===== config.mk =====
export PLATFORM = asap7
export DESIGN_NAME = forwarding_scoreboard_unit
export DESIGN_NICKNAME = d
export VERILOG_FILES = /design/src/rtl/fwd_pkg.sv /design/src/rtl/fwd_port_select.sv /design/src/rtl/forwarding_scoreboard_unit.sv
export SDC_FILE = /design/constraint.sdc
export NUM_CORES = 1
export LEC_CHECK = 0
export ABC_AREA = 0
export BUFFER_PORTS_ARGS = -buffer_cell BUFx2_ASAP7_75t_R
export CAP_MARGIN = 20
export CORE_MARGIN = 0.75
export CORE_UTILIZATION = 40
export CORNER = TC
export CTS_BUF_LIST = BUFx4_ASAP7_75t_R BUFx8_ASAP7_75t_R
export DETAILED_ROUTE_END_ITERATION = 8
export GPL_TIMING_DRIVEN = 0
export PLACE_DENSITY = 0.74
export SYNTH_ARGS = -nofsm -noshare
export SYNTH_HDL_FRONTEND = slang
export SYNTH_HIERARCHICAL = 1
export SYNTH_MINIMUM_KEEP_SIZE = 0
export SYNTH_SLANG_ARGS = --single-unit

===== constraint.sdc =====
# times in ps, capacitances in fF
create_clock -name clk -period 550 [get_ports clk]
set_input_delay 110 -clock clk [delete_from_list [all_inputs] [get_ports clk]]
set_output_delay 110 -clock clk [all_outputs]
set_load 3 [all_outputs]

===== src/rtl/fwd_pkg.sv =====
// Shared types and default widths for the operand-forwarding and hazard unit.
// Ports: none. This file only holds the forwarding source code enum and the
// default parameter values that the unit and its per-port selector use.
package fwd_pkg;

  // Operand source codes. The encoding is visible on the fwd_sel output.
  typedef enum logic [1:0] {
    FWD_RF     = 2'b00,
    FWD_MEM_WB = 2'b01,
    FWD_EX_MEM = 2'b10,
    FWD_LOAD   = 2'b11
  } fwd_sel_t;

  localparam int DEF_NUM_READ_PORTS = 2;
  localparam int DEF_REG_ADDR_WIDTH = 5;
  localparam int DEF_XLEN           = 32;
  localparam int DEF_CNT_WIDTH      = 32;

endpackage


===== src/rtl/fwd_port_select.sv =====
// Per-read-port forwarding selector.
// Ports:
//   rs / rf_data                     - source index and its register-file value
//   ex_mem_rd/we/is_load/result      - EX/MEM destination info and ALU result
//   load_data / load_data_valid      - memory read data for the EX/MEM load
//   mem_wb_rd/we/result              - MEM/WB destination info and value
//   sel                              - chosen source code
//   operand                          - chosen operand value
//   load_hazard                      - port depends on a load whose data is not ready
module fwd_port_select
  import fwd_pkg::*;
#(
  parameter int REG_ADDR_WIDTH = DEF_REG_ADDR_WIDTH,
  parameter int XLEN           = DEF_XLEN
) (
  input  logic [REG_ADDR_WIDTH-1:0] rs,
  input  logic [XLEN-1:0]           rf_data,
  input  logic [REG_ADDR_WIDTH-1:0] ex_mem_rd,
  input  logic                      ex_mem_we,
  input  logic                      ex_mem_is_load,
  input  logic [XLEN-1:0]           ex_mem_result,
  input  logic [XLEN-1:0]           load_data,
  input  logic                      load_data_valid,
  input  logic [REG_ADDR_WIDTH-1:0] mem_wb_rd,
  input  logic                      mem_wb_we,
  input  logic [XLEN-1:0]           mem_wb_result,
  output fwd_sel_t                  sel,
  output logic [XLEN-1:0]           operand,
  output logic                      load_hazard
);

  // The youngest producer wins: EX/MEM before MEM/WB before the register file.
  // Register 0 is hardwired to zero, so it never forwards and reads as 0.
  always_comb begin
    sel     = FWD_RF;
    operand = rf_data;
    if (rs == '0) begin
      operand = '0;
    end else if (ex_mem_we && (ex_mem_rd == rs)) begin
      if (ex_mem_is_load) begin
        sel     = FWD_LOAD;
        operand = load_data;
      end else begin
        sel     = FWD_EX_MEM;
        operand = ex_mem_result;
      end
    end else if (mem_wb_we && (mem_wb_rd == rs)) begin
      sel     = FWD_MEM_WB;
      operand = mem_wb_result;
    end
  end

  assign load_hazard = (sel == FWD_LOAD) && !load_data_valid;

endmodule


===== src/rtl/forwarding_scoreboard_unit.sv =====
// Operand forwarding, hazard detection and long-latency register scoreboard.
// Ports:
//   clk, rst_n                     - clock and synchronous active-low reset
//   id_valid                       - instruction in ID/EX is valid
//   rs, rf_data                    - per-port source indices and register-file data
//   ex_mem_*, load_data*, mem_wb_* - forwarding sources from later stages
//   lat_issue/_rd, lat_done/_rd    - long-latency unit ownership begin/end
//   stall_clear                    - zeroes the stall counter
//   fwd_sel, operand               - per-port source code and selected value
//   stall                          - hold IF/ID/EX this cycle
//   stall_cycles                   - saturating count of stalled cycles
module forwarding_scoreboard_unit
  import fwd_pkg::*;
#(
  parameter int NUM_READ_PORTS = DEF_NUM_READ_PORTS,
  parameter int REG_ADDR_WIDTH = DEF_REG_ADDR_WIDTH,
  parameter int XLEN           = DEF_XLEN,
  parameter int CNT_WIDTH      = DEF_CNT_WIDTH
) (
  input  logic                                          clk,
  input  logic                                          rst_n,
  input  logic                                          id_valid,
  input  logic [NUM_READ_PORTS-1:0][REG_ADDR_WIDTH-1:0] rs,
  input  logic [NUM_READ_PORTS-1:0][XLEN-1:0]           rf_data,
  input  logic [REG_ADDR_WIDTH-1:0]                     ex_mem_rd,
  input  logic                                          ex_mem_we,
  input  logic                                          ex_mem_is_load,
  input  logic [XLEN-1:0]                               ex_mem_result,
  input  logic [XLEN-1:0]                               load_data,
  input  logic                                          load_data_valid,
  input  logic [REG_ADDR_WIDTH-1:0]                     mem_wb_rd,
  input  logic                                          mem_wb_we,
  input  logic [XLEN-1:0]                               mem_wb_result,
  input  logic                                          lat_issue,
  input  logic [REG_ADDR_WIDTH-1:0]                     lat_issue_rd,
  input  logic                                          lat_done,
  input  logic [REG_ADDR_WIDTH-1:0]                     lat_done_rd,
  input  logic                                          stall_clear,
  output logic [NUM_READ_PORTS-1:0][1:0]                fwd_sel,
  output logic [NUM_READ_PORTS-1:0][XLEN-1:0]           operand,
  output logic                                          stall,
  output logic [CNT_WIDTH-1:0]                          stall_cycles
);

  localparam int NUM_REGS = 2 ** REG_ADDR_WIDTH;

  logic [NUM_REGS-1:0]       busy;
  logic [NUM_REGS-1:0]       busy_next;
  logic [NUM_READ_PORTS-1:0] load_hz;
  logic [NUM_READ_PORTS-1:0] sb_hz;

  for (genvar p = 0; p < NUM_READ_PORTS; p++) begin : g_port
    fwd_sel_t port_sel;

    fwd_port_select #(
      .REG_ADDR_WIDTH(REG_ADDR_WIDTH),
      .XLEN          (XLEN)
    ) u_sel (
      .rs             (rs[p]),
      .rf_data        (rf_data[p]),
      .ex_mem_rd      (ex_mem_rd),
      .ex_mem_we      (ex_mem_we),
      .ex_mem_is_load (ex_mem_is_load),
      .ex_mem_result  (ex_mem_result),
      .load_data      (load_data),
      .load_data_valid(load_data_valid),
      .mem_wb_rd      (mem_wb_rd),
      .mem_wb_we      (mem_wb_we),
      .mem_wb_result  (mem_wb_result),
      .sel            (port_sel),
      .operand        (operand[p]),
      .load_hazard    (load_hz[p])
    );

    assign fwd_sel[p] = port_sel;
    assign sb_hz[p]   = (rs[p] != '0) && busy[rs[p]];
  end

  assign stall = id_valid && ((|load_hz) || (|sb_hz));

  // Done is applied before issue so a same-cycle issue/done on one register
  // leaves it owned by the newly issued operation.
  always_comb begin
    busy_next = busy;
    if (lat_done) begin
      busy_next[lat_done_rd] = 1'b0;
    end
    if (lat_issue && (lat_issue_rd != '0)) begin
      busy_next[lat_issue_rd] = 1'b1;
    end
    busy_next[0] = 1'b0;
  end

  // Scoreboard register. Reset drops all in-flight ownership.
  always_ff @(posedge clk) begin
    if (!rst_n) begin
      busy <= '0;
    end else begin
      busy <= busy_next;
    end
  end

  // Stall counter: clear beats increment, and the count sticks at all-ones.
  always_ff @(posedge clk) begin
    if (!rst_n) begin
      stall_cycles <= '0;
    end else if (stall_clear) begin
      stall_cycles <= '0;
    end else if (stall && (stall_cycles != '1)) begin
      stall_cycles <= stall_cycles + CNT_WIDTH'(1);
    end
  end

endmodule


# Yosys cells after proc, flatten, opt, wreduce, memory -nomap -nowiden
# Index checks and enable logic that the tools add are counted.
[word_totals] regBits=64
[op_classes] order_cmp=6 n_reduce_logical=23 bitwise_logic=4 n_eq_ne=7 n_addsub=1 mux=24
[op_table] cell="$mux W32" n=9
[op_table] cell="$add A32 B1 Y32 const B" n=1
[op_table] cell="$and A32 B32 Y32" n=1
[op_table] cell="$ne A32 B32 Y1 const B" n=1
[op_table] cell="$not A32 Y32" n=1
[op_table] cell="$or A32 B32 Y32" n=1
[op_table] cell="$lt A5 B6 Y1 const B" n=4
[op_table] cell="$eq A5 B5 Y1" n=4
[op_table] cell="$reduce_bool A5 Y1" n=3
[op_table] cell="$logic_and A1 B1 Y1" n=13
[op_table] cell="$bmux W1 S5" n=2
[op_table] cell="$demux W1 S5" n=2
[op_table] cell="$ge A5 B1 Y1 const B" n=2
[op_table] cell="$logic_not A5 Y1" n=2
[op_table] cell="$mux W2" n=4
[op_table] cell="$mux W1" n=7
[op_table] cell="$reduce_or A2 Y1" n=3
[op_table] cell="$eq A2 B2 Y1 const B" n=2
[op_table] cell="$logic_not A1 Y1" n=1
[op_table] cell="$logic_or A1 B1 Y1" n=1
[op_table] cell="$not A1 Y1" n=1

# Longest topological paths before layout
# Gate-level depths: netlist of the first run.
[logic_depth] ltp_word=11 depth_mapped=13 depth_no_buf=10

# Cells and area by module
# The synthesis of the first run kept the hierarchy.
[by_module_without_submodules] mod="forwarding_scoreboard_unit" area_per_inst_um2=60.142 n_inst=1 seq_area_each_um2=18.371 cells_each=523
[by_module_without_submodules] mod="fwd_port_select" area_per_inst_um2=23.372 n_inst=2 seq_area_each_um2=0.000 cells_each=226

# Least setup slack after synthesis of the first run
# Ideal clock, no wire load.
[synth_timing] path_kind="input to output" start="input port rs[7] in the netlist's numbering" end="output port stall" cell_stages=11 t_arrival_ps=379.5 slack_ps=60.5 t_required_ps=440.0 n_path_buf=2 path_cell_list="XNOR2x2 -> AND4x1 -> AND3x1 -> BUFx6f -> BUFx6f -> AND2x4 -> AND3x1 -> AOI211x1 -> AND5x2 -> AO21x1 -> INVx1"
[synth_rtl] element="start, declared" line_no="forwarding_scoreboard_unit.sv:23" text="input logic [NUM_READ_PORTS-1:0][REG_ADDR_WIDTH-1:0] rs,"
[synth_rtl] element="end, declared" line_no="forwarding_scoreboard_unit.sv:41" text="output logic stall,"

# Worst setup path after layout of the first run
[layout_timing] start="input port rs[9] in the netlist's numbering" end="output port stall"
[layout_via] elab_chain_cells=10
[layout_rtl] element="$eq A5 B5 Y1" line_no="fwd_port_select.sv:47" text="end else if (mem_wb_we && (mem_wb_rd == rs)) begin"
[layout_rtl] element="$logic_and A1 B1 Y1" line_no="fwd_port_select.sv:47"
[layout_rtl] element="$mux W1" line_no="fwd_port_select.sv:47"
[layout_rtl] element="$mux W2" line_no="fwd_port_select.sv:39" text="end else if (ex_mem_we && (ex_mem_rd == rs)) begin"
[layout_rtl] element="$mux W2 (*)" line_no="fwd_port_select.sv:37" text="if (rs == '0) begin"
[layout_rtl] element="$eq A2 B2 Y1 (*)" line_no="fwd_port_select.sv:53" text="assign load_hazard = (sel == FWD_LOAD) && !load_data_valid;"
[layout_rtl] element="$logic_and A1 B1 Y1 (*)" line_no="fwd_port_select.sv:53"
[layout_rtl] element="via load_hz[1]" line_no="forwarding_scoreboard_unit.sv:49" text="logic [NUM_READ_PORTS-1:0] load_hz;"
[layout_rtl] element="$reduce_or A2 Y1 (*)" line_no="forwarding_scoreboard_unit.sv:79" text="assign stall = id_valid && ((|load_hz) || (|sb_hz));"
[layout_rtl] element="$logic_or A1 B1 Y1 (*)" line_no="forwarding_scoreboard_unit.sv:79"
[layout_rtl] element="$logic_and A1 B1 Y1 (*)" line_no="forwarding_scoreboard_unit.sv:79"
# Mark *: on every way through the listed nets, which the timed path passes. The rest lies on a longest branch. The select of a mux whose other input is x is not followed.

==> results of run 1 <==
[kinds of logic after synthesis]
| logic type | share of synthesized area (%) |
|---|---|
| flip-flops | 17.2 |
| XOR/XNOR | 3.11 |
| AND/OR/NAND/NOR | 33.8 |
| AO/OA/AOI/OAI | 35.9 |
| buffers and inverters | 10.0 |
[stage by stage]
stage | cells | TNS, ps | power [W]
2_1_floorplan | 975 | 0 | 0.000258
3_3_place_gp | 1390 | -33.4 | 0.000314
3_5_place_dp | 1390 | -28.3 | 0.000316
4_1_cts | 1406 | 0 | 0.000406
5_1_grt | 1404 | 0 | 0.000418
6_report | 1404 | 0 | 0.000407
[cell type report]
cell class | instances | area, um2 | share of cell area [%]
Sequential cell | 63 | 18.4 | 13.8
Clock inverter | 3 | 0.219 | 0.164
Multi-Input combinational cell | 750 | 77.8 | 58.4
Clock buffer | 12 | 1.37 | 1.03
Timing Repair Buffer | 296 | 21.6 | 16.2
Inverter | 85 | 3.75 | 2.81
Tap cell | 120 | 3.50 | 2.62
Buffer | 75 | 6.68 | 5.01
[worst min path at each step]
stage / startpoint / endpoint / slack [ps] / cells past startpoint
2_1_floorplan: stall_cycles[12] / stall_cycles[12] / 54 / 1
3_3_place_gp: stall_cycles[12] / stall_cycles[12] / 57 / 1
3_5_place_dp: stall_cycles[12] / stall_cycles[12] / 57 / 1
4_1_cts: stall_cycles[12] / stall_cycles[12] / 57 / 1
5_1_grt: stall_cycles[12] / stall_cycles[12] / 59 / 1
6_report: stall_cycles[12] / stall_cycles[12] / 58 / 1
[cell usage after synthesis (3+ instances only)]
| master | number |
|---|---|
| AND5x1_ASAP7_75t_R | 5 |
| NAND3x2_ASAP7_75t_R | 3 |
| OA211x2_ASAP7_75t_R | 96 |
| AOI21x1_ASAP7_75t_R | 18 |
| AND3x2_ASAP7_75t_R | 5 |
| NAND3x1_ASAP7_75t_R | 4 |
| AO221x1_ASAP7_75t_R | 30 |
| OR4x1_ASAP7_75t_R | 6 |
| DFFHQNx1_ASAP7_75t_R | 63 |
| BUFx2_ASAP7_75t_R | 52 |
| XNOR2x2_ASAP7_75t_R | 12 |
| BUFx3_ASAP7_75t_R | 7 |
| AND2x2_ASAP7_75t_R | 108 |
| BUFx6f_ASAP7_75t_R | 16 |
| XNOR2x1_ASAP7_75t_R | 8 |
| OR3x1_ASAP7_75t_R | 23 |
| NOR2x1_ASAP7_75t_R | 13 |
| INVx1_ASAP7_75t_R | 83 |
| OA21x2_ASAP7_75t_R | 12 |
| AO21x1_ASAP7_75t_R | 116 |
| AND3x1_ASAP7_75t_R | 71 |
| AND4x1_ASAP7_75t_R | 9 |
| AOI211x1_ASAP7_75t_R | 8 |
| OR2x2_ASAP7_75t_R | 39 |
| OR5x1_ASAP7_75t_R | 7 |
| NAND2x1_ASAP7_75t_R | 83 |
| OAI21x1_ASAP7_75t_R | 56 |
[per-layer routing]
metal  up-vias  GRT usage, %  wire, um
M3         925          24.8      1550
M4         155          3.64       451
M5           2          3.59       155
M2        5553          28.0      1200
M7           -             0         0
M1        4064             -         -
M6           0             0         0
[what timing repair did]
action	in CTS	in global routing
setup buffers	1	0
setup endpoints to repair	1	1
gates resized for setup	2	2
hold buffers	0	0
pin swaps	1	0
[state kept, by name (all words and copies together), names as in the netlist]
signal,cells
busy,31
stall_cycles,32
[power groups by stage]
| stage | registers [W] | logic, W | clock network, W |
|---|---|---|---|
| 2_1_floorplan | 0.000143 | 0.000115 | 0 |
| 3_3_place_gp | 0.000143 | 0.000171 | 0 |
| 3_5_place_dp | 0.000143 | 0.000172 | 0 |
| 4_1_cts | 0.000138 | 0.000173 | 0.0000955 |
| 5_1_grt | 0.000137 | 0.000180 | 0.0000999 |
| 6_report | 0.000138 | 0.000174 | 0.0000955 |
[worst register-to-register path: cells and delay by family (launching register included)]
| family | cells | stage delay [ps] |
|---|---|---|
| AO/OA/AOI/OAI | 1 | 37 |
| buffers and inverters | 1 | 45 |
| flip-flops | 1 | 63 |
| AND/OR/NAND/NOR | 7 | 255 |
==> flow_summary.json, run 1 <==
{
  "power.static_leakage_nw": 123,
  "route.vias.total": 10699,
  "critical_path_required_ps": 440,
  "tightest_hold_margin_ps": 58.0,
  "outcome": "finished, final reports clean",
  "timing.final.max_slew_violations": 0,
  "synth.largest_area_cell": "DFFHQNx1_ASAP7_75t_R",
  "tightest_slew_ps": 111,
  "layout.cells.most_common_list": "344 x BUFx2_ASAP7_75t_R, 115 x AO21x1_ASAP7_75t_R, 108 x AND2x2_ASAP7_75t_R",
  "setup.reg_to_reg.worst_slack_ps": 137,
  "syn_area_per_cell_um2": 0.110,
  "fin_area_um2": 133,
  "ys_warn_count": 34,
  "timing.hold.worst.class": "reg -> reg",
  "predominant_post_synthesis_flop_cell": "DFFHQNx1_ASAP7_75t_R",
  "floorplan.die.height_um": 17.8,
  "syn_area_um2": 107,
  "cp-start-kind": "input pin",
  "fp.dieW_um": 17.8,
  "layout_skew_ps": 4.41,
  "hpwlAfterDp_um": 2810,
  "setup_viol": 0,
  "power.switching_fraction_pct": 33.5,
  "vias_per_cell": 7.62,
  "start_util_pct": 40.5,
  "grt_setup_unrepaired": "no",
  "initialDrtViolationCount": 237,
  "r2r-end": "stall_cycles[14]",
  "mostFrequentLayoutCell": "BUFx2_ASAP7_75t_R",
  "floorplan.core_area_um2": 264,
  "grt_start_max_net_pins": 12,
  "worst-path-max-fanout": 17,
  "power_frac_clock_pct": 23.5,
  "root_buffer": "BUFx4_ASAP7_75t_R",
  "cp.buffers_inverters": 4,
  "nFillCells": 1514,
  "post_drt_wl_per_cell_um": 2.40,
  "num_io_pins": 301,
  "critPathSlowestCell": "XNOR2x2_ASAP7_75t_R",
  "ys_types": 40,
  "synth.yosys.seq_area_share_pct": 17.2,
  "grt_pass1_wl_um": 5090,
  "place_area_um2": 132,
  "comb_pwr_share_pct": 42.7,
  "cts_buffers": 9,
  "area_of_the_die_um2": 318,
  "ys_seq_elements": 63,
  "fin_util_pct": 50.5,
  "setup_ws_ps": 26.7,
  "placement.io_buffers": 295,
  "drive_gt1_share_pct": 52.7,
  "firstDrtPassIters": 4,
  "synthArstFlopShare_pct": 0,
  "final.min_clock_period_ps": 523,
  "synthesis.instances": 975,
  "worst_ir_drop_vdd_mv": 1.27,
  "grt_util_all_layers_pct": 12.3,
  "grt_pass1_vias": 9835,
  "critPathCapture": "stall",
  "worstSetupPathType": "in -> out",
  "fmax_ghz": 1.91,
  "diodes": 0,
  "power_density_nw_per_um2": 3050,
  "place.gp.congestion": 0.599,
  "netlist_top_cells_area": "DFFHQNx1_ASAP7_75t_R 17%, OA211x2_ASAP7_75t_R 10%, AO21x1_ASAP7_75t_R 9.5%",
  "clock_tree_buffer_depth": 2,
  "end_kind": "primary output",
  "timing.critical_path.max_delay_family": "simple AND/OR/NAND/NOR gates",
  "clk-insertion-delay-late_ps": 63,
  "internal_w": 0.000270,
  "cts_tree": "done",
  "share_of_the_synthesized_area_in_the_top_cell_type_pct": 17.2,
  "drc": 0,
  "numClockSinks": 63,
  "critPathLaunch": "rs[9]",
  "layout.nets": 1480,
  "grt_overflow": 0,
  "timing.slew.headroom_pct": 65.3,
  "layout-area-overhead-vs-synth_pct": 24.7,
  "preCtsSetupSlack_ps": -16.6,
  "mappedNetlistNets": 1175,
  "final_antenna_net_count": 0,
  "cp_cell_sequence": "BUFx2, XNOR2x2, AND4x1, AND3x1, BUFx6f, AND2x4, AND3x1, AOI211x1, AND5x2, AO21x2, INVx1, BUFx2",
  "hold_viol_final": 0,
  "worstRegToRegCells": 9,
  "core.rowCount": 60,
  "critical_path_cell_count": 12,
  "power.share.sequential_pct": 33.8,
  "critPathMaxStageDelay_ps": 33,
  "totalWireLength_um": 3370,
  "switching_power_w": 0.000136,
  "worstPathArrival_ps": 413,
  "period_share_pct": 95.2,
  "drv_cap": 0,
  "clk_pin_slew_ps": 21,
  "regToRegStartpoint": "stall_cycles[1]",
  "h-tree-depth": 3
}
No activity file was read; power rests on OpenSTA's default activity.
==> run 2: changes to the inputs <==
--- a/config.mk
+++ b/config.mk
@@ -15,3 +15,2 @@
 export DETAILED_ROUTE_END_ITERATION = 8
-export GPL_TIMING_DRIVEN = 0
 export PLACE_DENSITY = 0.74
--- a/constraint.sdc
+++ b/constraint.sdc
@@ -4,2 +4,2 @@
 set_output_delay 110 -clock clk [all_outputs]
-set_load 3 [all_outputs]
+set_load 1 [all_outputs]
==> run 2 against run 1 <==
Effect of this change: first-iteration DRC count is 33% higher; fmax decreased by 2.3%; clock-buffer cell count shrank 2; worst hold slack better by 0.29 ps; die area is the same; critical path depth shrank 4; via count down 3.8%; non-clock buffer count is 54 lower; combinational power down 9.8%; design area is 3.5% lower; sequential cell count unchanged; clock power fell by 3.8%.
==> flow_summary.json, run 2 (same netlist as run 1, synthesis figures left out) <==
{
  "vias_per_cell": 7.63,
  "drc": 0,
  "end_kind": "primary output",
  "route.vias.total": 10296,
  "seqCellArea_um2": 18.4,
  "cp-start-kind": "input pin",
  "initialDrtViolationCount": 315,
  "post_drt_wl_per_cell_um": 2.32,
  "num_io_pins": 301,
  "registers.top_by_ff_count": "stall_cycles",
  "worst-path-max-fanout": 52,
  "layout_top_registers": "stall_cycles (32), busy (31)",
  "setup_viol": 0,
  "critPathMaxStageDelay_ps": 51,
  "tightest_slew_ps": 136,
  "layout_skew_ps": 4.82,
  "clock_tree_buffer_depth": 2,
  "layout.cells.most_common_list": "300 x BUFx2_ASAP7_75t_R, 116 x AO21x1_ASAP7_75t_R, 108 x AND2x2_ASAP7_75t_R",
  "power_frac_clock_pct": 23.8,
  "multi_input_comb_area_um2": 77.8,
  "layout.nets": 1426,
  "cts_buffers": 9,
  "fmax_ghz": 1.87,
  "floorplan.core_area_um2": 264,
  "cpMostUsedCell": "BUFx2_ASAP7_75t_R",
  "cp_cell_sequence": "BUFx2, XNOR2x2, AND4x1, AND3x1, BUFx6f, INVx2, OA211x2, BUFx2",
  "placement.io_buffers": 300,
  "power.share.sequential_pct": 35.6,
  "timing.final.max_slew_violations": 0,
  "place_inst": 1335,
  "stdcell_count": 1350,
  "grt_pass1_vias": 9351,
  "final.min_clock_period_ps": 535,
  "power_density_nw_per_um2": 3000,
  "h-tree-depth": 3,
  "drv_cap": 0,
  "power.switching_fraction_pct": 33.2,
  "power.static_leakage_nw": 115,
  "grt_util_all_layers_pct": 11.3,
  "cts_resized": 0,
  "area_of_the_die_um2": 318,
  "final.setup.tns_ps": 0,
  "critPathCapture": "operand[35]",
  "regToRegStartpoint": "stall_cycles[1]",
  "timing.slew.headroom_pct": 57.5,
  "clk-insertion-delay-late_ps": 63,
  "worstPathArrival_ps": 425,
  "grt_overflow": 0,
  "worstSetupPathType": "in -> out",
  "totalWireLength_um": 3130,
  "comb_pwr_share_pct": 40.6,
  "internal_w": 0.000258,
  "floorplan.die.height_um": 17.8,
  "setup.reg_to_reg.worst_slack_ps": 160,
  "critPathLaunch": "rs[7]",
  "nFillCells": 1438,
  "r2r-end": "stall_cycles[9]",
  "start_util_pct": 40.5,
  "hpwlAfterDp_um": 2500,
  "mostFrequentLayoutCell": "BUFx2_ASAP7_75t_R",
  "layout-area-overhead-vs-synth_pct": 20.4,
  "critPathSlowestCell": "INVx2_ASAP7_75t_R",
  "switching_power_w": 0.000128,
  "critical_path_required_ps": 440,
  "final_antenna_net_count": 0,
  "grt_setup_unrepaired": "no",
  "cts_tree": "done",
  "period_share_pct": 97.4,
  "timing.hold.worst.class": "reg -> reg",
  "cts_hold_buffers": 0,
  "clk_pin_slew_ps": 22,
  "drive_gt1_share_pct": 50.6,
  "hold_viol_final": 0,
  "numClockSinks": 63,
  "cts_setup_buffers": 0,
  "core.rowCount": 60,
  "place.gp.congestion": 0.591,
  "outcome": "finished, final reports clean",
  "fin_total_pwr_w": 0.000386,
  "worstRegToRegCells": 9,
  "grt_start_max_net_pins": 66,
  "root_buffer": "BUFx4_ASAP7_75t_R",
  "worst_ir_drop_vdd_mv": 1.05,
  "grt_pass1_wl_um": 4780,
  "firstDrtPassIters": 4,
  "largest_register_ff_count": 32,
  "diodes": 0,
  "fp.dieW_um": 17.8
}
-- run 2: how the worst min path moves through the flow --
stage / start / endpoint / cells past startpoint
6_report: stall_cycles[12] / stall_cycles[12] / 1
5_1_grt: stall_cycles[12] / stall_cycles[12] / 1
4_1_cts: stall_cycles[12] / stall_cycles[12] / 1
3_5_place_dp: stall_cycles[12] / stall_cycles[12] / 1
3_3_place_gp: stall_cycles[12] / stall_cycles[12] / 1
2_1_floorplan: stall_cycles[12] / stall_cycles[12] / 1
-- run 2: area by class of cell --
class,instances,share of cell area (%)
tap,120,2.72
multi-input combinational,750,60.5
inverter,85,2.91
timing repair buffer,317,18.5
clock inverter,5,0.317
clock buffer,10,0.850
sequential,63,14.3
-- run 2: power by group through the flow --
stage	clock, W	combinational [W]	sequential [W]
global route	0.0000965	0.000163	0.000137
floorplan	0	0.000105	0.000143
global placement	0	0.000155	0.000143
CTS	0.0000925	0.000156	0.000137
finish	0.0000919	0.000157	0.000137
detailed placement	0	0.000156	0.000143
-- run 2: critical path: cells and delay by family --
family                 cells  cell delay (ps)
XOR/XNOR                   1               35
buffers and inverters      4              137
AO/OA/AOI/OAI              1               44
AND/OR/NAND/NOR            2               62
-- run 2: metrics by stage --
step	hold slack (ps)	setup slack [ps]	area, um2	utilization [%]
after floorplan	54.5	72.3	107	-
after global placement	57.5	24.4	127	48.1
after detailed placement	57.4	21.7	127	48.1
after CTS	57.9	21.9	129	48.7
after global routing	61.2	2.50	129	48.7
final	58.3	14.5	129	48.7
-- run 2: routing by layer --
layer	up-vias	wire length, um	track usage [%]
M1	3957	-	-
M2	5347	1120	26.6
M3	847	1470	22.5
M4	145	435	3.49
M5	0	106	2.61
M6	0	0	0
M7	-	0	0
==> run 3: changes to the inputs <==
PLACE_DENSITY = 0.75   (was 0.74)
SYNTH_HIERARCHICAL = unset   (was 1)
SYNTH_MINIMUM_KEEP_SIZE = unset   (was 0)
==> run 3 against run 2 <==
Effect of this change: combinational power shrank 8%; die area is 8.0% lower; sequential share of layout area increased by 0.95 points; critical endpoint is now operand[42]; largest power group unchanged.
==> flow_summary.json, run 3 <==
{
  "predominant_post_synthesis_flop_cell": "DFFHQNx1_ASAP7_75t_R",
  "final.min_clock_period_ps": 529,
  "grt_start_max_net_pins": 35,
  "grt_util_all_layers_pct": 12.2,
  "synthArstFlopShare_pct": 0,
  "outcome": "finished, final reports clean",
  "vias_per_cell": 7.66,
  "clk_pin_slew_ps": 22,
  "layout.cells.most_common_list": "300 x BUFx2_ASAP7_75t_R, 132 x AND2x2_ASAP7_75t_R, 104 x AO21x1_ASAP7_75t_R",
  "synth.most_common_cell": "AND2x2_ASAP7_75t_R",
  "drive_gt1_share_pct": 56.9,
  "power.switching_fraction_pct": 31.9,
  "end_kind": "primary output",
  "synth_top_cells_by_count": "132 x AND2x2_ASAP7_75t_R, 104 x AO21x1_ASAP7_75t_R, 102 x OA211x2_ASAP7_75t_R, 75 x INVx1_ASAP7_75t_R, 64 x BUFx2_ASAP7_75t_R",
  "diodes": 0,
  "timing.slew.headroom_pct": 64.7,
  "place.gp.congestion": 0.608,
  "timing.hold.worst.start": "stall_cycles[31]",
  "multi_input_comb_area_um2": 70.2,
  "fmax_ghz": 1.89,
  "drv_cap": 0,
  "layout_top_registers": "stall_cycles (32), busy (31)",
  "ys_types": 35,
  "firstDrtPassIters": 4,
  "worstRegToRegCells": 7,
  "worst_ir_drop_vdd_mv": 1.09,
  "period_share_pct": 96.3,
  "cp-start-kind": "input pin",
  "num_io_pins": 301,
  "cts_buffers": 9,
  "nFillCells": 1319,
  "critPathSlowestCell": "BUFx2_ASAP7_75t_R",
  "synth.largest_area_cell": "DFFHQNx1_ASAP7_75t_R",
  "mostFrequentLayoutCell": "BUFx2_ASAP7_75t_R",
  "setup.reg_to_reg.worst_slack_ps": 101,
  "seqCellArea_um2": 18.4,
  "clock_tree_buffer_depth": 2,
  "post_drt_wl_per_cell_um": 2.42,
  "power_frac_clock_pct": 25.1,
  "worstSetupPathType": "in -> out",
  "largest_register_ff_count": 32,
  "whs_path_depth": 1,
  "comb_pwr_share_pct": 38.4,
  "cts_hold_buffers": 0,
  "cts_resized": 0,
  "switching_power_w": 0.000120,
  "grt_pass1_wl_um": 4660,
  "grt_overflow": 0,
  "start_util_pct": 40.6,
  "final_antenna_net_count": 0,
  "regToRegStartpoint": "stall_cycles[0]",
  "power.share.sequential_pct": 36.5,
  "drc": 0,
  "layout-area-overhead-vs-synth_pct": 23.8,
  "core.rowCount": 57,
  "floorplan.core_area_um2": 240,
  "registers.top_by_ff_count": "stall_cycles",
  "area_of_the_die_um2": 293,
  "syn_area_per_cell_um2": 0.109,
  "fin_total_pwr_w": 0.000377,
  "r2r-end": "stall_cycles[15]",
  "route.vias.total": 9746,
  "synthesis.instances": 895,
  "preCtsSetupSlack_ps": 25.1,
  "hold_viol_final": 0,
  "cts_setup_buffers": 0,
  "fp.dieW_um": 17.1,
  "hpwlAfterDp_um": 2440,
  "internal_w": 0.000257,
  "share_of_the_synthesized_area_in_the_top_cell_type_pct": 18.8,
  "placement.io_buffers": 300,
  "worstHoldEndpoint": "stall_cycles[31]",
  "ys_warn_count": 1,
  "numClockSinks": 63,
  "ys_seq_elements": 63,
  "totalWireLength_um": 3080,
  "layout.nets": 1354,
  "final.setup.tns_ps": 0,
  "tightest_hold_margin_ps": 57.2,
  "cpMostUsedCell": "BUFx2_ASAP7_75t_R",
  "setup_ws_ps": 20.6,
  "cp_cell_sequence": "BUFx2, OA21x2, NAND2x1, OR3x1, BUFx3, AND2x2, AO221x1, OA211x2, BUFx2",
  "synth.yosys.seq_area_share_pct": 18.8,
  "initialDrtViolationCount": 274,
  "syn_area_um2": 97.5,
  "power.static_leakage_nw": 111,
  "layout_skew_ps": 3.88,
  "grt_pass1_vias": 8891,
  "setup_viol": 0,
  "cts_tree": "done",
  "critical_path_required_ps": 440,
  "clk-insertion-delay-late_ps": 63,
  "grt_setup_unrepaired": "no",
  "timing.final.max_slew_violations": 0,
  "power_density_nw_per_um2": 3130,
  "h-tree-depth": 3,
  "netlist_top_cells_area": "DFFHQNx1_ASAP7_75t_R 19%, OA211x2_ASAP7_75t_R 12%, AND2x2_ASAP7_75t_R 12%",
  "worstPathArrival_ps": 419,
  "floorplan.die.height_um": 17.1,
  "tightest_slew_ps": 113,
  "timing.hold.worst.class": "reg -> reg",
  "critPathMaxStageDelay_ps": 48,
  "mappedNetlistNets": 1095,
  "root_buffer": "BUFx4_ASAP7_75t_R",
  "worst-path-max-fanout": 32
}
==> run 3: worst max path at each step <==
stage,from,slack (ps),endpoint
floorplan,rs[3],70,stall
global placement,rs[6],29,operand[40]
detailed placement,rs[6],25,operand[42]
CTS,rs[6],25,operand[42]
global route,rs[6],11,operand[42]
finish,rs[6],21,operand[42]
==> run 3: layer usage <==
| layer | routed length (um) | vias up | GRT usage [%] |
|---|---|---|---|
| M3 | 1460 | 821 | 24.8 |
| M6 | 0 | 0 | 0 |
| M4 | 389 | 173 | 3.47 |
| M5 | 152 | 2 | 3.89 |
| M2 | 1080 | 5006 | 27.1 |
| M7 | 0 | - | 0 |
| M1 | - | 3744 | - |
==> run 3: power groups by stage <==
stage	Combinational, W	Clock (W)	Sequential, W
after floorplan	0.0000951	0	0.000143
after global placement	0.000144	0	0.000143
after detailed placement	0.000144	0	0.000143
after CTS	0.000145	0.0000950	0.000138
after global routing	0.000151	0.0000995	0.000138
final	0.000145	0.0000948	0.000138
==> run 3: logic make-up after synthesis <==
kind of cell,share of synthesized area [%]
AO/OA/AOI/OAI,35.9
buffers and inverters,9.20
XOR/XNOR,3.29
flip-flops,18.8
AND/OR/NAND/NOR,32.8
==> run 3: area by class of cell <==
class,instances,area share (%)
clock buffers,11,0.991
repair buffers,321,19.8
inverters,75,2.72
clock inverters,5,0.326
flip-flops and latches,63,15.2
well taps,114,2.75
multi-input cells,684,58.1
==> run 3: through the flow <==
stage               std cells  instance area, um2  utilization, %
floorplan                 895                97.5               -
global placement         1257                 119            49.6
detailed placement       1257                 119            49.6
CTS                      1273                 121            50.2
global route             1273                 121            50.2
finish                   1273                 121            50.2
==> run 3: worst max-delay path, delay by kind of cell <==
kind | cells | cell delay, ps
AO/OA/AOI/OAI | 3 | 107
AND/OR/NAND/NOR | 3 | 78
buffers and inverters | 3 | 112
